<file path="config.mk">
export PLATFORM = ihp-sg13g2
export DESIGN_NAME = match_controller
export DESIGN_NICKNAME = d
export VERILOG_FILES = /design/src/rtl/match_controller.sv
export SDC_FILE = /design/constraint.sdc
export NUM_CORES = 1
export LEC_CHECK = 0
export BUFFER_PORTS_ARGS = -buffer_cell sg13g2_buf_2
export CAP_MARGIN = 0
export CORE_MARGIN = 20
export CORE_UTILIZATION = 60
export DETAILED_ROUTE_END_ITERATION = 12
export GPL_TIMING_DRIVEN = 0
export PLACE_DENSITY = 0.83
export SLEW_MARGIN = 0
export SYNTH_ARGS = -nofsm -noshare
export SYNTH_HDL_FRONTEND = slang
export SYNTH_SLANG_ARGS = --single-unit
</file>
<file path="constraint.sdc">
create_clock -name clk -period 3.9 [get_ports clk]
set_clock_uncertainty 0.15 [all_clocks]
set_input_delay 0.78 -clock clk [delete_from_list [all_inputs] [get_ports clk]]
set_output_delay 0.78 -clock clk [all_outputs]
set_load 0.1 [all_outputs]
</file>
<file path="src/rtl/match_controller.sv">
// Match supervisor: lives/HP bookkeeping for NUM_PLAYERS fighters, READY/PLAY/PAUSE/ENDGAME flow,
// winner/draw reporting. Registered state/outputs; screen and alive decode combinationally.
module match_controller #(
  parameter int NUM_PLAYERS  = 2,
  parameter int LIVES        = 3,
  parameter int LIFE_W       = 3,
  parameter int HP_W         = 12,
  parameter int DAMAGE       = 1,
  parameter int HIT_COOLDOWN = 8,
  parameter int CD_W         = 8
) (
  input  logic                          clk,
  input  logic                          reset,
  input  logic                          start_req,
  input  logic                          pause_req,
  input  logic                          restart_req,
  input  logic [NUM_PLAYERS-1:0]        hit,
  input  logic [NUM_PLAYERS-1:0]        death,
  output logic [NUM_PLAYERS*LIFE_W-1:0] lives,
  output logic [NUM_PLAYERS*HP_W-1:0]   hp,
  output logic [NUM_PLAYERS-1:0]        alive,
  output logic [NUM_PLAYERS-1:0]        hit_ack,
  output logic [1:0]                    screen,
  output logic [1:0]                    winner,
  output logic                          draw
);

  typedef enum logic [1:0] {
    ST_READY = 2'b00,
    ST_PLAY  = 2'b01,
    ST_PAUSE = 2'b10,
    ST_END   = 2'b11
  } state_t;

  localparam logic [HP_W:0] DMG_EXT = (HP_W+1)'(DAMAGE);

  state_t                 state, state_nxt;
  logic [NUM_PLAYERS-1:0] death_q;
  logic                   pause_q;
  logic [CD_W-1:0]        cd [NUM_PLAYERS];
  logic [NUM_PLAYERS-1:0] death_ev;
  logic                   pause_edge;
  logic [2:0]             n_alive;
  logic [1:0]             sole_idx;
  logic                   game_over;

  // Falling edge of death: one event per out-of-bounds excursion.
  assign death_ev   = death_q & ~death;
  assign pause_edge = pause_req & ~pause_q;

  function automatic logic [HP_W-1:0] sat_add(input logic [HP_W-1:0] h);
    logic [HP_W:0] s;
    s = {1'b0, h} + DMG_EXT;
    return s[HP_W] ? '1 : s[HP_W-1:0];
  endfunction

  always_comb begin
    alive    = '0;
    n_alive  = '0;
    sole_idx = '0;
    for (int i = 0; i < NUM_PLAYERS; i++) begin
      alive[i] = |lives[i*LIFE_W +: LIFE_W];
      n_alive  = n_alive + {2'b00, alive[i]};
      if (alive[i]) sole_idx = 2'(i);
    end
    game_over = (n_alive <= 3'd1);
  end

  always_ff @(posedge clk or negedge reset) begin
    if (!reset) state <= ST_READY;
    else        state <= state_nxt;
  end

  always_comb begin
    state_nxt = state;
    case (state)
      ST_READY: if (start_req) state_nxt = ST_PLAY;
      ST_PLAY: begin
        if (game_over)       state_nxt = ST_END;
        else if (pause_edge) state_nxt = ST_PAUSE;
      end
      ST_PAUSE: if (pause_edge)  state_nxt = ST_PLAY;
      ST_END:   if (restart_req) state_nxt = ST_READY;
      default:  state_nxt = ST_READY;
    endcase
  end

  always_comb begin
    screen = state;
  end

  always_ff @(posedge clk or negedge reset) begin
    if (!reset) begin
      for (int i = 0; i < NUM_PLAYERS; i++) begin
        lives[i*LIFE_W +: LIFE_W] <= LIFE_W'(LIVES);
        cd[i]                     <= '0;
      end
      hp      <= '0;
      hit_ack <= '0;
      winner  <= '0;
      draw    <= 1'b0;
      death_q <= '0;
      pause_q <= 1'b0;
    end else begin
      death_q <= death;
      pause_q <= pause_req;
      hit_ack <= '0;
      case (state)
        ST_READY: begin
          for (int i = 0; i < NUM_PLAYERS; i++) begin
            lives[i*LIFE_W +: LIFE_W] <= LIFE_W'(LIVES);
            hp[i*HP_W +: HP_W]        <= '0;
            cd[i]                     <= '0;
          end
        end
        ST_PLAY: begin
          for (int i = 0; i < NUM_PLAYERS; i++) begin
            if (alive[i]) begin
              if (death_ev[i]) begin
                lives[i*LIFE_W +: LIFE_W] <= lives[i*LIFE_W +: LIFE_W] - LIFE_W'(1);
                hp[i*HP_W +: HP_W]        <= '0;
                cd[i]                     <= '0;
              end else if (hit[i] && cd[i] == '0) begin
                hp[i*HP_W +: HP_W] <= sat_add(hp[i*HP_W +: HP_W]);
                cd[i]              <= CD_W'(HIT_COOLDOWN);
                hit_ack[i]         <= 1'b1;
              end else if (cd[i] != '0) begin
                cd[i] <= cd[i] - CD_W'(1);
              end
            end
          end
          // Survivor count comes from registered lives, hence the one-cycle lag into ENDGAME.
          if (game_over) begin
            winner <= (n_alive == 3'd0) ? 2'b00 : sole_idx;
            draw   <= (n_alive == 3'd0);
          end
        end
        ST_END: begin
          if (restart_req) begin
            winner <= '0;
            draw   <= 1'b0;
          end
        end
        default: ;
      endcase
    end
  end

endmodule

</file>
==> results of run 1 <==
## cell usage in the layout, fill, tap and decap left out, types with 8 or more instances in the layout
cell | netlist | layout
o21ai_1 | 55 | 55
dfrbpq_1 | 55 | 55
buf_2 | 1 | 47
a21oi_1 | 32 | 32
nand2_1 | 31 | 31
nor2_1 | 31 | 31
inv_1 | 28 | 29
buf_1 | 7 | 28
nand3_1 | 24 | 24
nand2b_1 | 13 | 13
buf_4 | 4 | 13
nand4_1 | 10 | 10
and2_1 | 9 | 9
or2_1 | 8 | 8
## cell usage after synthesis
library cell	count	area share
dfrbpq_1	55	0.50
o21ai_1	55	0.092
a21oi_1	32	0.053
nand2_1	31	0.041
nor2_1	31	0.041
inv_1	28	0.028
nand3_1	24	0.040
nand2b_1	13	0.022
nand4_1	10	0.020
and2_1	9	0.015
or2_1	8	0.013
buf_1	7	0.0093
a22oi_1	6	0.012
nor3_1	6	0.010
a21o_1	4	0.0093
buf_4	4	0.011
a221oi_1	3	0.0080
nor2b_1	3	0.0050
nor4_1	3	0.0060
nor4_2	3	0.012
or3_1	3	0.0070
and3_1	2	0.0047
nand3b_1	2	0.0047
nor3_2	2	0.0060
xnor2_1	2	0.0053
a21oi_2	1	0.0027
and4_1	1	0.0027
buf_2	1	0.0017
buf_8	1	0.0043
mux2_1	1	0.0033
mux4_1	1	0.0070
nand2b_2	1	0.0027
nor2b_2	1	0.0023
tielo	1	0.0013
## stage by stage
stage	hold slack, ns	worst slack, ns
CTS	0.145	1.84
finish	0.151	1.84
global placement	0.127	1.84
floorplan	0.115	1.92
detailed placement	0.131	1.66
global route	0.161	1.67
## cells by family (layout without fill, tap and decap cells)
| logic type | count (synthesis) | after routing | share of synthesized area |
|---|---|---|---|
| buf+inv | 41 | 118 | 0.0541 |
| xor+xnor | 2 | 2 | 0.00534 |
| flops | 55 | 55 | 0.496 |
| mux | 2 | 2 | 0.0103 |
| other cells | 1 | 1 | 0.00134 |
| simple gates | 153 | 153 | 0.256 |
| compound gates | 101 | 101 | 0.177 |
## critical path: stages, from the launching register on
cell      delay, ns
dfrbpq_1       0.19
buf_4          0.08
buf_1          0.14
inv_1          0.20
o21ai_1        0.12
buf_4          0.10
buf_1          0.14
nor3_2         0.17
buf_1          0.22
buf_8          0.13
buf_1          0.17
o21ai_1        0.09
o21ai_1        0.05
## layout make-up
class | instances | area, um^2 | share of cell area
Buffer | 13 | 142 | 0.0230
Clock buffer | 9 | 131 | 0.0213
Clock inverter | 1 | 5.44 | 0.000886
Inverter | 28 | 152 | 0.0248
Multi-Input combinational cell | 258 | 2440 | 0.397
Sequential cell | 55 | 2690 | 0.439
Tie cell | 1 | 7.26 | 0.00118
Timing Repair Buffer | 67 | 570 | 0.0928
## registers in the layout (all words and copies together), names as in the netlist
signal and cells:
hp 24, cd 16, lives 6, death_q 2
hit_ack 2, screen 2, draw 1, pause_q 1
winner 1
## where the power goes
group          total (W)  switching (W)  internal (W)
logic           0.000796       0.000549      0.000247
clock network   0.000201       0.000115     0.0000859
registers       0.000946      0.0000568      0.000890
total            0.00194       0.000721       0.00122
## worst min path at each step
stage / endpoint / depth (start not counted) / slack (ns) / startpoint
detailed placement: cd[7] / 1 / 0.13 / cd[7]
global route: cd[7] / 1 / 0.16 / cd[7]
floorplan: cd[7] / 1 / 0.12 / cd[7]
finish: cd[7] / 1 / 0.15 / cd[7]
global placement: cd[7] / 1 / 0.13 / cd[7]
CTS: cd[7] / 1 / 0.15 / cd[7]
## metal layers
| layer | routed length, um | share of wire | track usage | up-vias |
|---|---|---|---|---|
| Metal5 | 0 | 0 | 0 | - |
| Metal4 | 512 | 0.050 | 0.00289 | 0 |
| Metal3 | 4290 | 0.42 | 0.116 | 89 |
| Metal1 | - | - | - | 1432 |
| Metal2 | 5360 | 0.53 | 0.209 | 1204 |
==> metrics.md, run 1 <==
| Metric | Value |
|---|---|
| Grt ovf | `0` |
| Static Leak | `184 nW` |
| Fin crit period | `2.06 ns` |
| Placed Area | `6010 um^2` |
| Row cnt | `24` |
| Overall Global Routing Usage | `0.0791` |
| Number of antenna-violating nets in the routed design | `0` |
| Post-route clock period utilization | `0.527` |
| CP Data Required Time | `3.86 ns` |
| DIE AREA | `18300 um^2` |
| Core area | `8580 um^2` |
| Setup violators final | `0` |
| Status | `completed` |
| # DRC | `0` |
| Min-Delay Path Class | `flop to flop` |
| Final hold violations | `0` |
| Initial antenna violation count | `0` |
| Worst Path Max Fanout | `8` |
| Yosys cell types | `34` |
| Crit end category | `flop` |
| Reg2Reg Setup Slack | `1.84 ns` |
| Max-fanout violation count | `0` |
| Clock Latency Late Sink | `0.23 ns` |
| Dpl cells | `422` |
| Max Cap Viol | `0` |
| Relative slew slack | `0.852` |
| Critical path origin | `screen[0]` |
| Synth Net Count | `364` |
| N_taps | `0` |
| Post-Syn Area per Cell | `15.3 um^2` |
| Max Transition Viols Final | `0` |
| Synth-to-Final Area Change | `13.0%` |
| Reg-to-Reg Start | `screen[0]` |
| Initial DRC count | `188` |
| Port bufs | `46` |
| First-pass GRT wire length | `16.2 mm` |
| Tot Pwr | `0.00194 W` |
| Max Fclk | `0.487 GHz` |
| Final core utilization | `0.716` |
| DR pass1 iterations | `4` |
| Synthesized flop and latch total | `55` |
| CTS Hold Buffers Added | `0` |
| Slew @ Worst Pin | `0.372 ns` |
| Nets | `442` |
| Synth warn | `1` |
| Clock root buffer | `buf_4` |
| Seq/Total Area, Yosys | `0.496` |
| Final cell count without fillers | `432` |
| Maximum clock path buffer count | `2` |
| CTS tree | `done` |
| Die X | `135 um` |
| Critical Path End | `hp[8]` |
| Mapped cell area | `5440 um^2` |
| H-tree depth | `3` |
| Global placer's final weighted congestion | `0.506` |
| Post-CTS setup buffer count | `0` |
| Reg2reg path depth | `12` |
| Fin area | `6140 um^2` |
| Num ports | `48` |
| Share of cells above drive strength 1 | `0.160` |
| Clk pin slew, worst setup/hold paths | `0.05 ns` |
| Die Ht | `135 um` |
| Drt total wl | `10.2 mm` |
| Worst path arrival time | `2.01 ns` |
| Initial Util | `0.634` |
| Power Dens Cells | `316 nW/um^2` |
| Crit Reg-Reg Endpoint | `hp[8]` |
| Diodes inserted | `0` |
| Detail Placement HPWL | `8.00 mm` |
| Average wire per standard cell | `23.5 um` |
| Setup TNS | `0 ns` |
| Number of vias per cell | `6.31` |
| CTS resizes | `0` |
| Num CTS Buffers | `9` |
| Worst setup SP type | `flop` |
| Max VDD drop | `4.18 mV` |
| CP Class | `flop to flop` |
| Pin count of the biggest net entering global routing | `9` |
| Unrepaired setup endpoints after global routing | `false` |
| CTS Sinks | `55` |
| Filler cell count | `407` |
| Vias | `2725` |
| Vias in the first global route | `2674` |
| Mapped Cells | `355` |
Note: power is estimated with default switching activity, not from simulation.
==> run 2, diff against run 1 <==
--- a/config.mk
+++ b/config.mk
@@ -8,10 +8,10 @@
 export BUFFER_PORTS_ARGS = -buffer_cell sg13g2_buf_2
 export CAP_MARGIN = 0
 export CORE_MARGIN = 20
-export CORE_UTILIZATION = 60
+export CORE_UTILIZATION = 57
 export DETAILED_ROUTE_END_ITERATION = 12
 export GPL_TIMING_DRIVEN = 0
-export PLACE_DENSITY = 0.83
+export PLACE_DENSITY = 0.79
 export SLEW_MARGIN = 0
 export SYNTH_ARGS = -nofsm -noshare
 export SYNTH_HDL_FRONTEND = slang
==> constraint.sdc (replaced) <==
create_clock -name clk -period 2 [get_ports clk]
set_clock_uncertainty 0.15 [all_clocks]
set_input_delay 0.4 -clock clk [delete_from_list [all_inputs] [get_ports clk]]
set_output_delay 0.4 -clock clk [all_outputs]
set_load 0.1 [all_outputs]
==> metrics.md, run 2 (same netlist as run 1, synthesis figures left out) <==
| Metric | Value |
|---|---|
| Max Transition Viols Final | `0 (unchanged)` |
| Die X | `138 um (+1.8%)` |
| CP Class | `flop to flop` |
| Max Cap Viol | `0 (unchanged)` |
| CTS Hold Buffers Added | `0 (unchanged)` |
| Number of vias per cell | `6.31 (about the same)` |
| Drt total wl | `10.1 mm (-0.57%)` |
| Clk pin slew, worst setup/hold paths | `0.05 ns (about the same)` |
| Share of cells above drive strength 1 | `0.167 (+0.00733)` |
| Commonest cells after routing, fill and taps aside | `55 x o21ai_1, 55 x dfrbpq_1, 47 x buf_2` |
| Number of antenna-violating nets in the routed design | `0 (unchanged)` |
| Final core utilization | `0.668 (-0.0484)` |
| Post-route clock period utilization | `0.941 (+0.414)` |
| Status | `completed` |
| Max VDD drop | `5.12 mV (+22%)` |
| Worst Path Max Fanout | `8 (unchanged)` |
| Slew @ Worst Pin | `0.373 ns (+0.00137 ns)` |
| Static Leak | `222 nW (+21%)` |
| Largest regs | `hp (24), cd (16), lives (6)` |
| Row cnt | `25 (+4.2%)` |
| Setup violators final | `0 (unchanged)` |
| Overall Global Routing Usage | `0.0733 (-0.00581)` |
| Filler cell count | `473 (+16%)` |
| Cell Chain, Critical Path | `inv_1 -> buf_1 -> o21ai_1 -> buf_4 -> buf_1 -> nor3_2 -> buf_4 -> buf_8 -> buf_1 -> o21ai_1 -> o21ai_1` |
| Vias in the first global route | `2600 (-2.8%)` |
| Initial antenna violation count | `0 (unchanged)` |
| DIE AREA | `18900 um^2 (+3.7%)` |
| Clock Latency Late Sink | `0.23 ns (about the same)` |
| Nets | `441 (-0.23%)` |
| CTS tree | `done` |
| Hold Startpoint | `pause_req` |
| Power Dens Cells | `614 nW/um^2 (+94%)` |
| Final cell count without fillers | `431 (-0.23%)` |
| Max-fanout violation count | `0 (unchanged)` |
| Core area | `9210 um^2 (+7.3%)` |
| CP Data Required Time | `1.95 ns (-1.91 ns)` |
| DR pass1 iterations | `4 (unchanged)` |
| Reg-to-Reg Start | `screen[1]` |
| Fin crit period | `1.88 ns (-0.173 ns)` |
| Max Fclk | `0.531 GHz (+9.2%)` |
| Synth-to-Final Area Change | `13.1% (about the same)` |
| Post-CTS setup buffer count | `0 (unchanged)` |
| Tot Pwr | `0.00378 W (+94%)` |
| # DRC | `0 (unchanged)` |
| Grt ovf | `0 (unchanged)` |
| N_taps | `0 (unchanged)` |
| First-pass GRT wire length | `16.2 mm (-0.17%)` |
| Global placer's final weighted congestion | `0.519 (+2.6%)` |
| Relative slew slack | `0.851 (about the same)` |
| CTS Sinks | `55 (unchanged)` |
| Port bufs | `46 (unchanged)` |
| Most flop-heavy register | `hp` |
| Worst setup SP type | `flop` |
| Crit end category | `flop` |
| Final hold violations | `0 (unchanged)` |
| Vias | `2720 (-0.18%)` |
| Detail Placement HPWL | `7.90 mm (-1.3%)` |
| Worst path arrival time | `1.83 ns (-0.18 ns)` |
| Initial Util | `0.590 (-0.0433)` |
| Clock root buffer | `buf_4` |
| H-tree depth | `3 (unchanged)` |
| Num ports | `48 (unchanged)` |
| Pin count of the biggest net entering global routing | `9 (unchanged)` |
| Num CTS Buffers | `9 (unchanged)` |
| Initial DRC count | `231 (+23%)` |
| Dpl cells | `421 (-0.24%)` |
| Critical path origin | `screen[1]` |
| Maximum clock path buffer count | `2 (unchanged)` |
| Min-Delay Path Class | `primary input to flop` |
| Die Ht | `138 um (+1.8%)` |
| Max FFs per register | `24 (unchanged)` |
| Average wire per standard cell | `23.5 um (-0.34%)` |
| Diodes inserted | `0 (unchanged)` |
| Crit-path max cell delay | `0.24 ns (+0.02 ns)` |
| Slowest cell on the critical path | `dfrbpq_1` |
==> run 2: layout make-up <==
class                           count  area (um^2)  area share
Clock inverter                      1         5.44    0.000885
Buffer                             13          142      0.0230
Timing Repair Buffer               66          570      0.0927
Clock buffer                        9          131      0.0213
Sequential cell                    55         2690       0.438
Multi-Input combinational cell    258         2440       0.398
Tie cell                            1         7.26     0.00118
Inverter                           28          154      0.0251
==> run 2: final timing paths <==
path                                  to  slack, ns  cells past startpoint
worst max-delay path               hp[8]       0.12                     11
worst min-delay path             pause_q       0.11                      1
worst max register to register     hp[8]       0.12                     11
worst min register to register  lives[5]       0.15                      2
max in group asynchronous         hp[18]       0.75                      4
min in group asynchronous          hp[7]       0.38                      2
==> run 2: timing repair <==
action	in CTS	in global routing
cloned	0	0
gates resized for setup	1	3
setup endpoints to repair	1	8
==> run 2: worst max-delay path: cells and delay by family (launching register included) <==
kind                   cells  cell delay (ns)
AO/OA/AOI/OAI              3             0.24
buffers and inverters      7             0.95
flip-flops                 1             0.24
AND/OR/NAND/NOR            1             0.19
==> run 2: per-stage QoR <==
step	setup TNS [ns]	area, um^2	hold WS (ns)	setup WS (ns)
after floorplan	0	5440	0.115	0.0230
after global placement	0	5850	0.130	0.298
after detailed placement	0	6000	0.141	0.0148
after CTS	0	6140	0.0924	0.0306
after global routing	-0.0129	6150	0.0743	-0.00517
final	0	6150	0.107	0.118
==> run 2: power breakdown <==
| part | total [W] | switching [W] | internal, W |
|---|---|---|---|
| registers | 0.00184 | 0.000109 | 0.00174 |
| logic | 0.00155 | 0.00106 | 0.000485 |
| clock network | 0.000385 | 0.000217 | 0.000167 |
| total | 0.00378 | 0.00139 | 0.00239 |
==> run 2: metal layers <==
layer	global-route usage	routed length [um]	vias up	part of all wire
Metal2	0.201	5620	1203	0.56
Metal1	-	-	1436	-
Metal4	0	456	0	0.045
Metal5	0	0	-	0
Metal3	0.104	4030	81	0.40
==> run 3, diff against run 2 <==
--- a/config.mk
+++ b/config.mk
@@ -11,6 +11,7 @@
 export CORE_UTILIZATION = 57
 export DETAILED_ROUTE_END_ITERATION = 12
 export GPL_TIMING_DRIVEN = 0
+export MAX_ROUTING_LAYER = Metal4
 export PLACE_DENSITY = 0.79
 export SLEW_MARGIN = 0
 export SYNTH_ARGS = -nofsm -noshare
==> metrics.md, run 3 (same netlist as run 1, synthesis figures left out) <==
| Metric | Value |
|---|---|
| FF+latch area | `2690 um^2 (unchanged)` |
| Diodes inserted | `0 (unchanged)` |
| Internal | `0.00239 W (about the same)` |
| Slew @ Worst Pin | `0.365 ns (-0.00844 ns)` |
| Max FFs per register | `24 (unchanged)` |
| Grt ovf | `0 (unchanged)` |
| H-tree depth | `3 (unchanged)` |
| Min-Delay Path Class | `primary input to flop` |
| Static Leak | `222 nW (unchanged)` |
| # DRC | `0 (unchanged)` |
| Initial DRC count | `186 (-19%)` |
| Fin worst setup slack | `0.111 ns (-0.00716 ns)` |
| CTS tree | `done` |
| Pin count of the biggest net entering global routing | `9 (unchanged)` |
| Multi-input gate area | `2440 um^2 (unchanged)` |
| Detail Placement HPWL | `7.90 mm (unchanged)` |
| Final cell count without fillers | `431 (unchanged)` |
| Number of vias per cell | `6.30 (-0.22%)` |
| DIE AREA | `18900 um^2 (unchanged)` |
| Core area | `9210 um^2 (unchanged)` |
| Row cnt | `25 (unchanged)` |
| Average wire per standard cell | `23.6 um (+0.79%)` |
| Max-fanout violation count | `0 (unchanged)` |
| Combinational share of power | `0.411 (about the same)` |
| Worst path arrival time | `1.84 ns (about the same)` |
| Sequential share of power | `0.488 (about the same)` |
| Pre-CTS WS | `0.0148 ns (unchanged)` |
| Largest regs | `hp (24), cd (16), lives (6)` |
| Commonest cells after routing, fill and taps aside | `55 x o21ai_1, 55 x dfrbpq_1, 47 x buf_2` |
| Max Fclk | `0.529 GHz (-0.38%)` |
| Die X | `138 um (unchanged)` |
| Num ports | `48 (unchanged)` |
| Relative slew slack | `0.855 (+0.00336)` |
| Initial antenna violation count | `0 (unchanged)` |
| CTS resizes | `1 (unchanged)` |
| Dpl cells | `421 (unchanged)` |
| Initial Util | `0.590 (unchanged)` |
| Status | `completed` |
| Filler cell count | `473 (unchanged)` |
| Most flop-heavy register | `hp` |
| Max VDD drop | `5.10 mV (-0.26%)` |
| Num CTS Buffers | `9 (unchanged)` |
| Vias | `2714 (-0.22%)` |
| Nets | `441 (unchanged)` |
| Switch Pwr | `0.00139 W (+0.25%)` |
| Max Cap Viol | `0 (unchanged)` |
| Max Transition Viols Final | `0 (unchanged)` |
| Hold depth | `1 (unchanged)` |
| Clock root buffer | `buf_4` |
| Fin crit period | `1.89 ns (+0.00716 ns)` |
| Setup violators final | `0 (unchanged)` |
| CP Data Required Time | `1.95 ns (about the same)` |
| Overall Global Routing Usage | `0.102 (+0.0288)` |
| Final hold violations | `0 (unchanged)` |
| Worst Path Max Fanout | `8 (unchanged)` |
| DR pass1 iterations | `4 (unchanged)` |
| Worst setup SP type | `flop` |
| Port bufs | `46 (unchanged)` |
| First-pass GRT wire length | `16.2 mm (about the same)` |
| Clk pin slew, worst setup/hold paths | `0.05 ns (about the same)` |
| Reg2reg path depth | `11 (unchanged)` |
| Vias in the first global route | `2610 (+0.38%)` |
| CTS Hold Buffers Added | `0 (unchanged)` |
| CP Class | `flop to flop` |
| Maximum clock path buffer count | `2 (unchanged)` |
| Placed Area | `6000 um^2 (unchanged)` |
| Drt total wl | `10.2 mm (+0.79%)` |
| Clock power share | `0.102 (about the same)` |
| CTS Sinks | `55 (unchanged)` |
| Synth-to-Final Area Change | `13.1% (unchanged)` |
| Die Ht | `138 um (unchanged)` |
| Fin area | `6150 um^2 (unchanged)` |
| Share of cells above drive strength 1 | `0.167 (unchanged)` |
| Post-route clock period utilization | `0.945 (+0.00358)` |
| N_taps | `0 (unchanged)` |
| Post-CTS setup buffer count | `0 (unchanged)` |
| Number of antenna-violating nets in the routed design | `0 (unchanged)` |
| Clock Latency Late Sink | `0.23 ns (about the same)` |
| Power Dens Cells | `615 nW/um^2 (about the same)` |
| Global placer's final weighted congestion | `0.624 (+20%)` |
| Sw frac | `0.368 (+0.000577)` |
| Crit end category | `flop` |
[run 3: cell counts in the layout (fill, tap and decap cells not counted)]
Identical to the previous run, type by type.
[run 3: through the flow]
stage | TNS, ns | total power, W | hold slack (ns) | util
after floorplan | 0 | 0.00304 | 0.115 | -
after global placement | 0 | 0.00332 | 0.130 | 0.636
after detailed placement | 0 | 0.00340 | 0.141 | 0.651
after CTS | 0 | 0.00379 | 0.0924 | 0.666
after global routing | -0.000988 | 0.00399 | 0.0746 | 0.668
final | 0 | 0.00378 | 0.107 | 0.668
[run 3: cell type report]
| cell class | instances | area share |
|---|---|---|
| inverter | 28 | 0.0251 |
| clock buffer | 9 | 0.0213 |
| tie | 1 | 0.00118 |
| clock inverter | 1 | 0.000885 |
| sequential | 55 | 0.438 |
| timing repair buffer | 66 | 0.0927 |
| multi-input combinational | 258 | 0.398 |
| buffer | 13 | 0.0230 |
[run 3: path summary, 6_finish.rpt]
kind	start	to	slack, ns
worst max-delay path	screen[1]	hp[8]	0.11
worst min-delay path	pause_req	pause_q	0.11
worst max register to register	screen[1]	hp[8]	0.11
worst min register to register	cd[7]	cd[7]	0.15
max in group asynchronous	reset	hp[20]	0.75
min in group asynchronous	reset	hp[7]	0.38
[run 3: worst max-delay path: stages, from the launching register on]
cell and delay [ns]:
dfrbpq_1 0.25, inv_1 0.11, buf_1 0.18, o21ai_1 0.08
buf_4 0.09, buf_1 0.14, nor3_2 0.18, buf_4 0.17
buf_8 0.08, buf_1 0.17, o21ai_1 0.10, o21ai_1 0.06
[run 3: power by group through the flow]
| stage | Clock [W] | Combinational [W] | Sequential [W] |
|---|---|---|---|
| finish | 0.000384 | 0.00155 | 0.00184 |
| global route | 0.000440 | 0.00169 | 0.00186 |
| CTS | 0.000400 | 0.00155 | 0.00184 |
| detailed placement | 0 | 0.00154 | 0.00187 |
| global placement | 0 | 0.00146 | 0.00186 |
| floorplan | 0 | 0.000983 | 0.00206 |
[run 3: layer usage]
metal   vias up  GRT usage  wire length, um
Metal5        -          -                0
Metal4        0          0              297
Metal3       63      0.104             4030
Metal2     1218      0.201             5870
Metal1     1433          -                -
